File: src/rtl/uart_rx_buffer_if.sv
// Bundle of the core-side rx handshake and the CPU-side pop/status signals
// of the UART receive buffer.
interface uart_rx_buffer_if #(
  parameter int FIFO_ADDR_W = 4,
  parameter int DATA_W      = 8
);
  logic              core_rx_ready;
  logic [DATA_W-1:0] core_rx_data;
  logic              core_data_read_en;
  logic              pop;
  logic [DATA_W-1:0] pop_data;
  logic              pop_valid;
  logic              empty;
  logic              full;
  logic [FIFO_ADDR_W:0] level;
  logic              almost_full;
  logic              overrun;
  logic              overrun_clr;

  modport slave (
    input  core_rx_ready, core_rx_data, pop, overrun_clr,
    output core_data_read_en, pop_data, pop_valid, empty, full, level,
           almost_full, overrun
  );

  modport master (
    output core_rx_ready, core_rx_data, pop, overrun_clr,
    input  core_data_read_en, pop_data, pop_valid, empty, full, level,
           almost_full, overrun
  );
endinterface

File: src/rtl/uart_rx_buffer.sv
// UART receive buffer: drains the core's single-byte rx register into a FIFO
// and serves bytes to the CPU with level, almost-full and sticky overrun status.
module uart_rx_buffer #(
  parameter int FIFO_ADDR_W     = 4,
  parameter int DATA_W          = 8,
  parameter int ALMOST_FULL_LVL = 12
) (
  input logic             clk,
  input logic             rst,
  input logic             rst_soft,
  uart_rx_buffer_if.slave bus
);
  localparam int DEPTH = 1 << FIFO_ADDR_W;
  localparam logic [FIFO_ADDR_W:0] FULL_LVL = (FIFO_ADDR_W+1)'(DEPTH);
  localparam logic [FIFO_ADDR_W:0] AF_LVL   = (FIFO_ADDR_W+1)'(ALMOST_FULL_LVL);

  localparam logic [1:0] IDLE = 2'd0;
  localparam logic [1:0] READ = 2'd1;
  localparam logic [1:0] WAIT = 2'd2;

  logic                   srst;
  logic [1:0]             state_reg, state_next;
  logic [FIFO_ADDR_W-1:0] wr_ptr_reg, rd_ptr_reg;
  logic [FIFO_ADDR_W:0]   level_reg, level_next;
  logic [DATA_W-1:0]      pop_data_reg;
  logic                   pop_valid_reg;
  logic                   overrun_reg, overrun_next;
  logic                   in_read, full_now, pop_ok, wr_en, discard;

  logic [DATA_W-1:0] mem [DEPTH];

  assign srst = rst | rst_soft;

  // A pop accepted in the same cycle frees a slot, so a full FIFO still takes the byte.
  always_comb begin
    in_read  = (state_reg == READ) && !srst;
    full_now = (level_reg == FULL_LVL);
    pop_ok   = bus.pop && (level_reg != '0) && !srst;
    wr_en    = in_read && (!full_now || pop_ok);
    discard  = in_read && full_now && !pop_ok;
  end

  always_comb begin
    state_next = state_reg;
    case (state_reg)
      IDLE:    if (bus.core_rx_ready) state_next = READ;
      READ:    state_next = WAIT;
      WAIT:    if (!bus.core_rx_ready) state_next = IDLE;
      default: state_next = IDLE;
    endcase
  end

  always_comb begin
    level_next = level_reg;
    if (wr_en && !pop_ok)
      level_next = level_reg + 1'b1;
    else if (!wr_en && pop_ok)
      level_next = level_reg - 1'b1;
  end

  // A discard in the same cycle as a clear leaves the flag set.
  always_comb begin
    overrun_next = overrun_reg;
    if (discard)
      overrun_next = 1'b1;
    else if (bus.overrun_clr)
      overrun_next = 1'b0;
  end

  always_ff @(posedge clk) begin
    if (srst) begin
      state_reg     <= IDLE;
      wr_ptr_reg    <= '0;
      rd_ptr_reg    <= '0;
      level_reg     <= '0;
      pop_data_reg  <= '0;
      pop_valid_reg <= 1'b0;
      overrun_reg   <= 1'b0;
    end else begin
      state_reg     <= state_next;
      level_reg     <= level_next;
      overrun_reg   <= overrun_next;
      pop_valid_reg <= pop_ok;
      if (wr_en)
        wr_ptr_reg <= wr_ptr_reg + 1'b1;
      if (pop_ok) begin
        pop_data_reg <= mem[rd_ptr_reg];
        rd_ptr_reg   <= rd_ptr_reg + 1'b1;
      end
    end
  end

  // Storage is deliberately not reset so it maps onto block RAM.
  always_ff @(posedge clk) begin
    if (wr_en)
      mem[wr_ptr_reg] <= bus.core_rx_data;
  end

  assign bus.core_data_read_en = in_read;
  assign bus.pop_data          = pop_data_reg;
  assign bus.pop_valid         = pop_valid_reg;
  assign bus.level             = level_reg;
  assign bus.empty             = (level_reg == '0);
  assign bus.full              = full_now;
  assign bus.almost_full       = (level_reg >= AF_LVL);
  assign bus.overrun           = overrun_reg;
endmodule

File: src/flat_wrapper.sv
// flat-port wrapper written by rule: the top's interface ports become plain ports
module uart_rx_buffer_flat 
#(
  parameter int FIFO_ADDR_W     = 4,
  parameter int DATA_W          = 8,
  parameter int ALMOST_FULL_LVL = 12
)
  (clk, rst, rst_soft, bus_core_rx_ready, bus_core_rx_data, bus_pop, bus_overrun_clr, bus_core_data_read_en, bus_pop_data, bus_pop_valid, bus_empty, bus_full, bus_level, bus_almost_full, bus_overrun);
  uart_rx_buffer_if #(.FIFO_ADDR_W(FIFO_ADDR_W), .DATA_W(DATA_W)) bus_i ();
  input logic clk;
  input logic rst;
  input logic rst_soft;
  input wire logic [$bits(bus_i.core_rx_ready)-1:0] bus_core_rx_ready;
  input wire logic [$bits(bus_i.core_rx_data)-1:0] bus_core_rx_data;
  input wire logic [$bits(bus_i.pop)-1:0] bus_pop;
  input wire logic [$bits(bus_i.overrun_clr)-1:0] bus_overrun_clr;
  output wire logic [$bits(bus_i.core_data_read_en)-1:0] bus_core_data_read_en;
  output wire logic [$bits(bus_i.pop_data)-1:0] bus_pop_data;
  output wire logic [$bits(bus_i.pop_valid)-1:0] bus_pop_valid;
  output wire logic [$bits(bus_i.empty)-1:0] bus_empty;
  output wire logic [$bits(bus_i.full)-1:0] bus_full;
  output wire logic [$bits(bus_i.level)-1:0] bus_level;
  output wire logic [$bits(bus_i.almost_full)-1:0] bus_almost_full;
  output wire logic [$bits(bus_i.overrun)-1:0] bus_overrun;
  assign bus_i.core_rx_ready = bus_core_rx_ready;
  assign bus_i.core_rx_data = bus_core_rx_data;
  assign bus_i.pop = bus_pop;
  assign bus_i.overrun_clr = bus_overrun_clr;
  assign bus_core_data_read_en = bus_i.core_data_read_en;
  assign bus_pop_data = bus_i.pop_data;
  assign bus_pop_valid = bus_i.pop_valid;
  assign bus_empty = bus_i.empty;
  assign bus_full = bus_i.full;
  assign bus_level = bus_i.level;
  assign bus_almost_full = bus_i.almost_full;
  assign bus_overrun = bus_i.overrun;
  uart_rx_buffer #(.FIFO_ADDR_W(FIFO_ADDR_W), .DATA_W(DATA_W), .ALMOST_FULL_LVL(ALMOST_FULL_LVL)) u_core (.clk(clk), .rst(rst), .rst_soft(rst_soft), .bus(bus_i));
endmodule
File: config.mk
export PLATFORM = asap7
export DESIGN_NAME = uart_rx_buffer_flat
export DESIGN_NICKNAME = d
export VERILOG_FILES = /design/src/rtl/uart_rx_buffer_if.sv /design/src/rtl/uart_rx_buffer.sv /design/src/flat_wrapper.sv
export SDC_FILE = /design/constraint.sdc
export NUM_CORES = 1
export LEC_CHECK = 0
export BUFFER_PORTS_ARGS = -buffer_cell BUFx4_ASAP7_75t_R
export CORE_MARGIN = 0.75
export CORE_UTILIZATION = 48
export CORNER = BC
export CTS_BUF_LIST = BUFx4_ASAP7_75t_R BUFx8_ASAP7_75t_R BUFx16f_ASAP7_75t_R
export CTS_CLUSTER_DIAMETER = 50
export DETAILED_ROUTE_END_ITERATION = 8
export HOLD_SLACK_MARGIN = 3.0
export MAX_ROUTING_LAYER = M5
export PLACE_DENSITY = 0.69
export SLEW_MARGIN = 30
export SYNTH_ARGS = -nofsm -noshare
export SYNTH_HDL_FRONTEND = slang
export SYNTH_SLANG_ARGS = --single-unit
export TNS_END_PERCENT = 20
File: constraint.sdc
# times in ps, capacitances in fF
create_clock -name clk -period 230 [get_ports clk]
set_clock_uncertainty 5 [all_clocks]
set_input_delay 34.5 -clock clk [delete_from_list [all_inputs] [get_ports clk]]
set_output_delay 34.5 -clock clk [all_outputs]
set_load 1 [all_outputs]
==> results of run 1 <==
cells by family (layout without fill, tap and decap cells):
kind of cell,Yosys count,after routing,share of synthesized area (%)
AOI/OAI and AO/OA,227,227,23.4
buffers and inverters,168,237,10.3
and+or+nand+nor,282,282,23.6
adders and majority gates,2,2,0.315
xor gates and xnor gates,3,3,0.451
DFF,153,153,41.9
Yosys cell counts (2+ instances only):
library cell  count
AO21x1            4
OR4x1            16
BUFx4f            4
AND2x2            6
OR2x2            14
NAND2x1         202
BUFx3            22
BUFx2            40
OA211x2          68
AOI21x1           2
AND3x1           25
BUFx6f            8
XNOR2x2           3
INVx1            92
OA33x2           16
DFFHQNx1        153
OR3x1             7
OAI21x1           4
OR5x1             6
NOR2x1            3
OA21x2          131
BUFx12f           2
worst reg2reg max path: stages (launching register included):
cell	delay (ps)
DFFHQNx2	44
AND4x2	22
OR3x1	21
OA211x2	30
MAJx2	22
FAx1	19
INVx1	9
OR4x1	28
AND3x1	15
OA21x2	16
per-stage QoR:
step / TNS, ps / hold WS (ps)
6_report: -9.13 / 11.6
5_1_grt: -26.5 / 8.47
4_1_cts: -10.9 / 8.84
3_5_place_dp: -729 / 35.1
3_3_place_gp: -425 / 34.6
2_1_floorplan: -25.1 / 30.2
routing by layer:
layer | vias to the layer above | part of all wire (%) | global-route usage, %
M1 | 2894 | - | -
M2 | 3941 | 40 | 21.4
M3 | 334 | 50 | 19.7
M4 | 36 | 8.2 | 2.86
M5 | 0 | 1.6 | 1.71
M6 | 0 | 0 | -
M7 | - | 0 | -
report_power, final:
part / leakage [nW] / internal (W) / switching (W) / total [W]
sequential: 21.2 / 0.00106 / 0.0000370 / 0.00109
clock: 7.52 / 0.000900 / 0.000484 / 0.00138
combinational: 62.0 / 0.000128 / 0.0000749 / 0.000203
total: 90.7 / 0.00208 / 0.000596 / 0.00268
final cells by class:
class | count | area share, %
Clock buffer | 23 | 5.63
Multi-Input combinational cell | 514 | 41.8
Tap cell | 108 | 2.58
Inverter | 92 | 3.31
Clock inverter | 9 | 0.669
Timing Repair Buffer | 113 | 9.38
Sequential cell | 153 | 36.6
placed cells by master, fill, tap and decap left out, types with 5 or more instances in the layout:
master    netlist  layout
AND2x2          6       5
AND3x1         25      25
BUFx16f         0      20
BUFx2          40      29
BUFx3          22      27
BUFx4           0      31
BUFx6f          8      26
DFFHQNx1      153     151
INVx1          92      91
NAND2x1       202     202
OA211x2        68      68
OA21x2        131     131
OA33x2         16      16
OR2x2          14      14
OR3x1           7       7
OR4x1          16      16
OR5x1           6       6
timing repair:
item | in CTS | in global routing
hold endpoints to repair | 133 | 0
hold buffers | 29 | 0
gates resized for setup | 5 | 2
pin swaps | 1 | 1
setup buffers | 2 | 0
endpoints found under the setup margin | 4 | 4
worst min path at each step:
stage                           to           startpoint  cells past startpoint
6_report        u_core.bus.overrun      bus_overrun_clr                      6
2_1_floorplan  u_core.state_reg[0]    bus_core_rx_ready                      1
3_5_place_dp   u_core.state_reg[0]  u_core.state_reg[1]                      1
3_3_place_gp   u_core.state_reg[0]  u_core.state_reg[1]                      1
5_1_grt         u_core.bus.overrun      bus_overrun_clr                      6
4_1_cts         u_core.bus.overrun      bus_overrun_clr                      6
==> reports/results.ini, run 1 <==
[layout]
multi_input_area_um2=51.0
fin_nets=906
fin_area_um2=122
fin_cells=1012
area_growth_pct=14.4
drive_gt1_share_pct=42.9
regArea_um2=44.7
nFillCells=1057
final_util_pct=56.3
largest_register_ffs=128
n_antenna_cell=0

[synth]
ys_seq_area_share_pct=41.9
yosys-top-cells-area=DFFHQNx1 (42%), NAND2x1 (17%), OA21x2 (13%)
avgSynthCellArea_um2=0.128
synth_top_cell_by_area=DFFHQNx1
postSynthCellCount=835
netlist_area_um2=107
synth_seq_cells=153
synthArstFlopShare_pct=0
synth_top_area_share_pct=41.9
synth_nets=850
synth.distinct_cells=29
ys_warn_count=1
synthFlopType=DFFHQNx1

[floorplan]
fp.dieW_um=16.4
io_pins=33
core_um2=217
initial_core_util_pct=49.2
rows=54
fp.dieH_um=16.4
dieArea_um2=269

[drt]
wl_m4_um=166
routed_wl_um=2020
vias=7205
wl_m3_um=1000
viasPerCell=7.12
wl_per_cell_um=2.00
drtIter0Drc=184
drcViolationCount=0
firstDrtPassIters=4
ant_nets=0
m2Wirelength_um=816

[clock_network]
cts.sinks=153
htreeDepth=4
cts_tree=done
clock_latency_ps=81
ctsLongestPathBuffers=2
cts.clk_slew.worst_paths_ps=11
numCtsBuffers=17
cts-root-buf=BUFx4

[setup_path]
reg2reg_slack_ps=-3
critPathTopFamily=simple AND/OR/NAND/NOR gates
cp-start-kind=flip-flop
max_stage_delay_ps=45
crit_path_start=u_core.bus.level[3]
cp_num_buf_inv=2
reg2reg_to=u_core.bus.level[3]
reg2regPathDepth=9
worstPathArrival_ps=195
criticalPathCategory=reg -> out
endpoint_kind=primary output
path_max_fanout=4
worstSetupEndpoint=bus_full
cp.depth=4
crit_top_cell=BUFx6f
reg2reg_from=u_core.bus.level[1]
cp_data_required_time_ps=191
crit_slowest_cell=DFFHQNx1
path_cells=AND4x2 > BUFx6f > AND2x4 > BUFx6f

[grt]
overflow=0
grt_pass1_vias=6742
grt_pass1_wl_um=3200
grt_use_total_pct=12.2
grt_max_degree=44

[placed_design]
globalplace.congestion=0.603
hpwlAfterDp_um=1340
placed_area_um2=112
port_buffers=32
dp_cells=949
dpl_worst_slack_ps=-15.1

[outcome]
status=complete, but fails checks
violations=negative setup slack

[sta]
rsz0062_at_grt=yes
fin_ws_ps=-4.21
slew_headroom_pct=68.7
fin_crit_ps=234
fmax_mhz=4270
setup_viol=3
finalMaxSlewViolations=0
hold_viol_final=0
period_share_pct=102
tightest_slew_ps=100

[power]
peakVddDrop_mv=7.99
power_density_mw_per_mm2=22000
p_leak_nw=90.7
total_power_w=0.00268

[flow_run]
maxCapViolations=0

[hold_path]
hold_class=in -> reg

Power figures use the tool's default switching activity.
==> run 2, diff against run 1 <==
==> constraint.sdc (replaced) <==
# times in ps, capacitances in fF
create_clock -name clk -period 230 [get_ports clk]
set_clock_uncertainty 5 [all_clocks]
set_input_delay 34.5 -clock clk [delete_from_list [all_inputs] [get_ports clk]]
set_output_delay 34.5 -clock clk [all_outputs]
set_load 0.5 [all_outputs]
==> reports/results.ini, run 2 (synthesized netlist as in run 1, its figures left out) <==
[outcome]
status=complete, but fails checks
violations=negative setup slack

[placed_design]
port_buffers=32
hpwlAfterDp_um=1380
globalplace.congestion=0.609
dp_cells=946

[grt]
grt_use_total_pct=12.9
grt_pass1_wl_um=3380
grt_max_degree=29
grt_pass1_vias=6720
overflow=0

[drt]
m2Wirelength_um=869
drcViolationCount=0
viasPerCell=7.15
routed_wl_um=2100
vias=7248
wl_per_cell_um=2.07
wl_m4_um=178
wl_m3_um=1020
firstDrtPassIters=4
ant_nets=0
drtIter0Drc=204

[hold_path]
hold_depth=4
hold_end=u_core.wr_ptr_reg[0]
min_from=rst_soft
hold_class=in -> reg

[layout]
drive_gt1_share_pct=43.0
area_growth_pct=14.7
nFillCells=1094
regArea_um2=44.7
mostFrequentLayoutCells=NAND2x1 (202), DFFHQNx1 (151), OA21x2 (131)
multi_input_area_um2=51.0
mostFrequentLayoutCell=NAND2x1
largest_register_ffs=128
fin_nets=907
fin_cells=1013
n_antenna_cell=0

[setup_path]
reg2regPathDepth=10
path_cells=AND4x2 > BUFx3 > INVx1 > OA211x2 > MAJx2 > FAx1 > INVx1 > OR4x1 > AND3x1 > OA21x2
crit_top_cell=INVx1
worstPathArrival_ps=305
cp_num_buf_inv=3
reg2reg_to=u_core.bus.level[3]
critPathTopFamily=simple AND/OR/NAND/NOR gates
path_max_fanout=3
reg2reg_slack_ps=-5
cp_data_required_time_ps=300
reg2reg_from=u_core.bus.level[1]
criticalPathCategory=reg -> reg
max_stage_delay_ps=42
cp-start-kind=flip-flop
endpoint_kind=flip-flop
crit_slowest_cell=DFFHQNx2

[power]
peakVddDrop_mv=8.04
total_power_w=0.00267
clkPwrFrac_pct=51.4
power_density_mw_per_mm2=21900
pwr-share-comb_pct=7.7
seqPwrFrac_pct=40.9
p_sw_w=0.000600
p_int_w=0.00207
p_sw_share_pct=22.5
p_leak_nw=90.8

[floorplan]
dieArea_um2=269
fp.dieH_um=16.4
initial_core_util_pct=49.2
core_um2=217
rows=54
fp.dieW_um=16.4
io_pins=33

[flow_run]
maxCapViolations=0

[sta]
finalMaxSlewViolations=0
hold_viol_final=0
rsz0062_at_grt=yes
fmax_mhz=4260
tightest_slew_ps=80.1
fin_ws_ps=-4.88
slew_headroom_pct=75.0
setup_viol=2
fin_crit_ps=235
period_share_pct=102

[clock_network]
cts.sinks=153
cts_tree=done
cts-root-buf=BUFx4
clock_latency_ps=80
numCtsBuffers=17
ctsLongestPathBuffers=2
htreeDepth=4
cts.clk_slew.worst_paths_ps=11

[run 2: cell types whose count changed in the layout (fill, tap and decap cells not counted)]
cell,change
BUFx6f,+1
BUFx2,+1
BUFx8,-1
INVx5,-1
BUFx4f,-1
BUFx4,+1
CKINVDCx5p33,+1
[run 2: power by group through the flow]
stage / Clock, W / Combinational (W) / Sequential, W
after CTS: 0.00138 / 0.000207 / 0.00109
after floorplan: 0 / 0.000162 / 0.00112
after detailed placement: 0 / 0.000193 / 0.00112
final: 0.00137 / 0.000207 / 0.00109
after global routing: 0.00141 / 0.000216 / 0.00109
after global placement: 0 / 0.000192 / 0.00112
[run 2: cell type report]
type	instances	area share, %
Timing Repair Buffer	114	9.45
Clock inverter	9	0.835
Sequential cell	153	36.5
Multi-Input combinational cell	514	41.7
Tap cell	108	2.58
Inverter	92	3.32
Clock buffer	23	5.56
[run 2: what timing repair did]
item | CTS | global route
pin swaps | 3 | 5
hold buffers | 30 | 0
resized for setup | 6 | 2
setup buffers | 4 | 1
endpoints found under the setup margin | 4 | 30
hold endpoints to repair | 139 | 0
[run 2: worst reg2reg max path, delay by kind of cell, from the launching register on]
kind                     cells  stage delay, ps
AND/OR/NAND/NOR              3              73
flip-flops                   1              42
adder cells (fa/ha/maj)      2              42
AO/OA/AOI/OAI                2              39
buffers and inverters        3              30
[run 2: worst max path at each step]
stage | start | slack, ps | depth (start not counted) | endpoint
after global routing | u_core.bus.level[1] | -7 | 10 | u_core.bus.level[3]
final | u_core.bus.level[1] | -5 | 10 | u_core.bus.level[3]
after detailed placement | rst | -17 | 11 | u_core.bus.level[3]
after floorplan | u_core.bus.level[1] | -27 | 10 | u_core.bus.level[3]
after CTS | u_core.bus.level[1] | -2 | 10 | u_core.bus.level[3]
after global placement | rst | -15 | 11 | u_core.bus.level[3]
[run 2: through the flow]
step                      setup slack, ps  hold slack, ps  TNS [ps]  util (%)  cell area [um^2]
final                               -4.88            8.06     -5.59      56.5               122
after global routing                -7.14            6.78     -24.7      56.5               122
after CTS                           -2.44            6.11     -3.72      56.4               122
after detailed placement            -17.0            35.3      -555      51.5               112
after global placement              -14.9            34.8      -397      51.5               112
after floorplan                     -26.6            30.2     -26.6         -               107
[run 2: layer usage]
layer | track usage, % | share of wire [%] | up-vias
M1 | - | - | 2896
M2 | 24.0 | 41 | 3977
M3 | 19.8 | 49 | 342
M4 | 2.21 | 8.5 | 33
M5 | 2.12 | 1.4 | 0
M6 | - | 0 | 0
M7 | - | 0 | -
==> run 3, diff against run 2 <==
--- a/config.mk
+++ b/config.mk
@@ -15,6 +15,7 @@
 export HOLD_SLACK_MARGIN = 3.0
 export MAX_ROUTING_LAYER = M5
 export PLACE_DENSITY = 0.69
+export SETUP_SLACK_MARGIN = 20.0
 export SLEW_MARGIN = 30
 export SYNTH_ARGS = -nofsm -noshare
 export SYNTH_HDL_FRONTEND = slang
==> reports/results.ini, run 3 (synthesized netlist as in run 1, its figures left out) <==
[sta]
tightest_slew_ps=107
fin_ws_ps=-3.22
slew_headroom_pct=66.5
tns_ps=-4.96
period_share_pct=101
hold_viol_final=0
finalMaxSlewViolations=0
fin_crit_ps=233
setup_viol=2
rsz0062_at_grt=yes
fmax_mhz=4290

[clock_network]
clock_latency_ps=80
cts_tree=done
cts-root-buf=BUFx4
cts.sinks=153
cts.clk_slew.worst_paths_ps=11
ctsLongestPathBuffers=2
numCtsBuffers=17
htreeDepth=4

[grt]
grt_use_total_pct=13.1
grt_pass1_vias=6874
overflow=0
grt_max_degree=35
grt_pass1_wl_um=3420

[drt]
ant_nets=0
highest_layer=M5
m2Wirelength_um=852
drcViolationCount=0
wl_per_cell_um=2.16
routed_wl_um=2210
wl_m3_um=1140
wl_m4_um=175
drtIter0Drc=130
viasPerCell=7.23
vias=7369
firstDrtPassIters=5

[placed_design]
port_buffers=32
dpl_worst_slack_ps=-17.9
hpwlAfterDp_um=1390
dp_cells=943
globalplace.congestion=0.576

[power]
power_density_mw_per_mm2=20000
p_leak_nw=100
peakVddDrop_mv=8.30

[hold_path]
hold_class=in -> reg
hold_depth=6

[flow_run]
maxCapViolations=0

[setup_path]
reg2reg_from=u_core.bus.level[0]
endpoint_kind=flip-flop
reg2reg_to=u_core.bus.level[3]
cp_data_required_time_ps=297
worstPathArrival_ps=300
crit_path_start=u_core.bus.level[0]
cp-start-kind=flip-flop
path_max_fanout=5
worstSetupEndpoint=u_core.bus.level[3]
reg2regPathDepth=9
criticalPathCategory=reg -> reg
reg2reg_slack_ps=-3

[floorplan]
core_um2=217
fp.dieH_um=16.4
rows=54
dieArea_um2=269
fp.dieW_um=16.4
initial_core_util_pct=49.2
io_pins=33

[layout]
area_growth_pct=20.1
nFillCells=1065
largest_register_ffs=128
drive_gt1_share_pct=53.2
regArea_um2=44.7
fin_nets=914
fin_cells=1019
mostFrequentLayoutCells=DFFHQNx1 (151), OA21x2 (131), NAND2x1 (117)
multi_input_area_um2=56.0
n_antenna_cell=0
mostFrequentLayoutCell=DFFHQNx1

[outcome]
violations=negative setup slack
status=complete, but fails checks

-- run 3: cell count changes in the layout (fill, tap and decap cells not counted), moves of 4 or more --
cell,delta
INVx3,+5
NAND2x2,+85
BUFx10,+4
BUFx4f,+6
NAND2x1,-85
INVx1,-4
-- run 3: worst min path at each step --
stage                             start             endpoint  slack (ps)
floorplan             bus_core_rx_ready  u_core.state_reg[0]          30
global placement    u_core.state_reg[0]  u_core.state_reg[0]          39
detailed placement  u_core.state_reg[0]  u_core.state_reg[0]          39
CTS                   bus_core_rx_ready  u_core.state_reg[0]           3
global route            bus_overrun_clr   u_core.bus.overrun           8
finish                  bus_overrun_clr   u_core.bus.overrun          10
-- run 3: timing repair --
item                                    4_1_cts  5_1_grt
hold endpoints to repair                    133        2
endpoints found under the setup margin      144      145
pin swaps                                    64       65
hold buffers                                 28        1
cloned                                        4        2
setup buffers                                 6        4
gates resized for setup                      70       30
-- run 3: worst max-delay path, cell delays in order (launching register included) --
cell and delay, ps:
DFFHQNx1 41, AND4x2 21, OR3x1 20, OA211x2 27, MAJx2 22, FAx1 20
INVx1 9, OR4x1 28, AND3x1 14, OA21x2 16
-- run 3: per-stage QoR --
step / hold WS [ps] / util, % / instance area (um^2) / power (W)
after floorplan: 30.2 / - / 110 / 0.00129
after global placement: 39.2 / 52.0 / 113 / 0.00132
after detailed placement: 39.2 / 52.0 / 113 / 0.00132
after CTS: 3.13 / 58.2 / 126 / 0.00256
after global routing: 8.41 / 59.1 / 128 / 0.00261
final: 9.84 / 59.1 / 128 / 0.00256
-- run 3: layer usage --
| metal | global-route usage [%] | vias up |
|---|---|---|
| M7 | - | - |
| M6 | - | 0 |
| M5 | 2.03 | 0 |
| M4 | 2.62 | 39 |
| M3 | 21.3 | 338 |
| M2 | 22.9 | 4083 |
| M1 | - | 2909 |
-- run 3: final cells by class --
class	count	area share, %
Timing Repair Buffer	121	10.1
Multi-Input combinational cell	514	43.7
Clock inverter	13	1.20
Clock buffer	18	4.34
Tap cell	108	2.46
Sequential cell	153	34.9
Inverter	92	3.25
-- run 3: where the power goes --
part	switching, W	internal, W	leakage (nW)	total, W
sequential	0.0000495	0.00105	21.2	0.00110
clock	0.000487	0.000753	6.44	0.00124
combinational	0.0000776	0.000138	72.7	0.000216
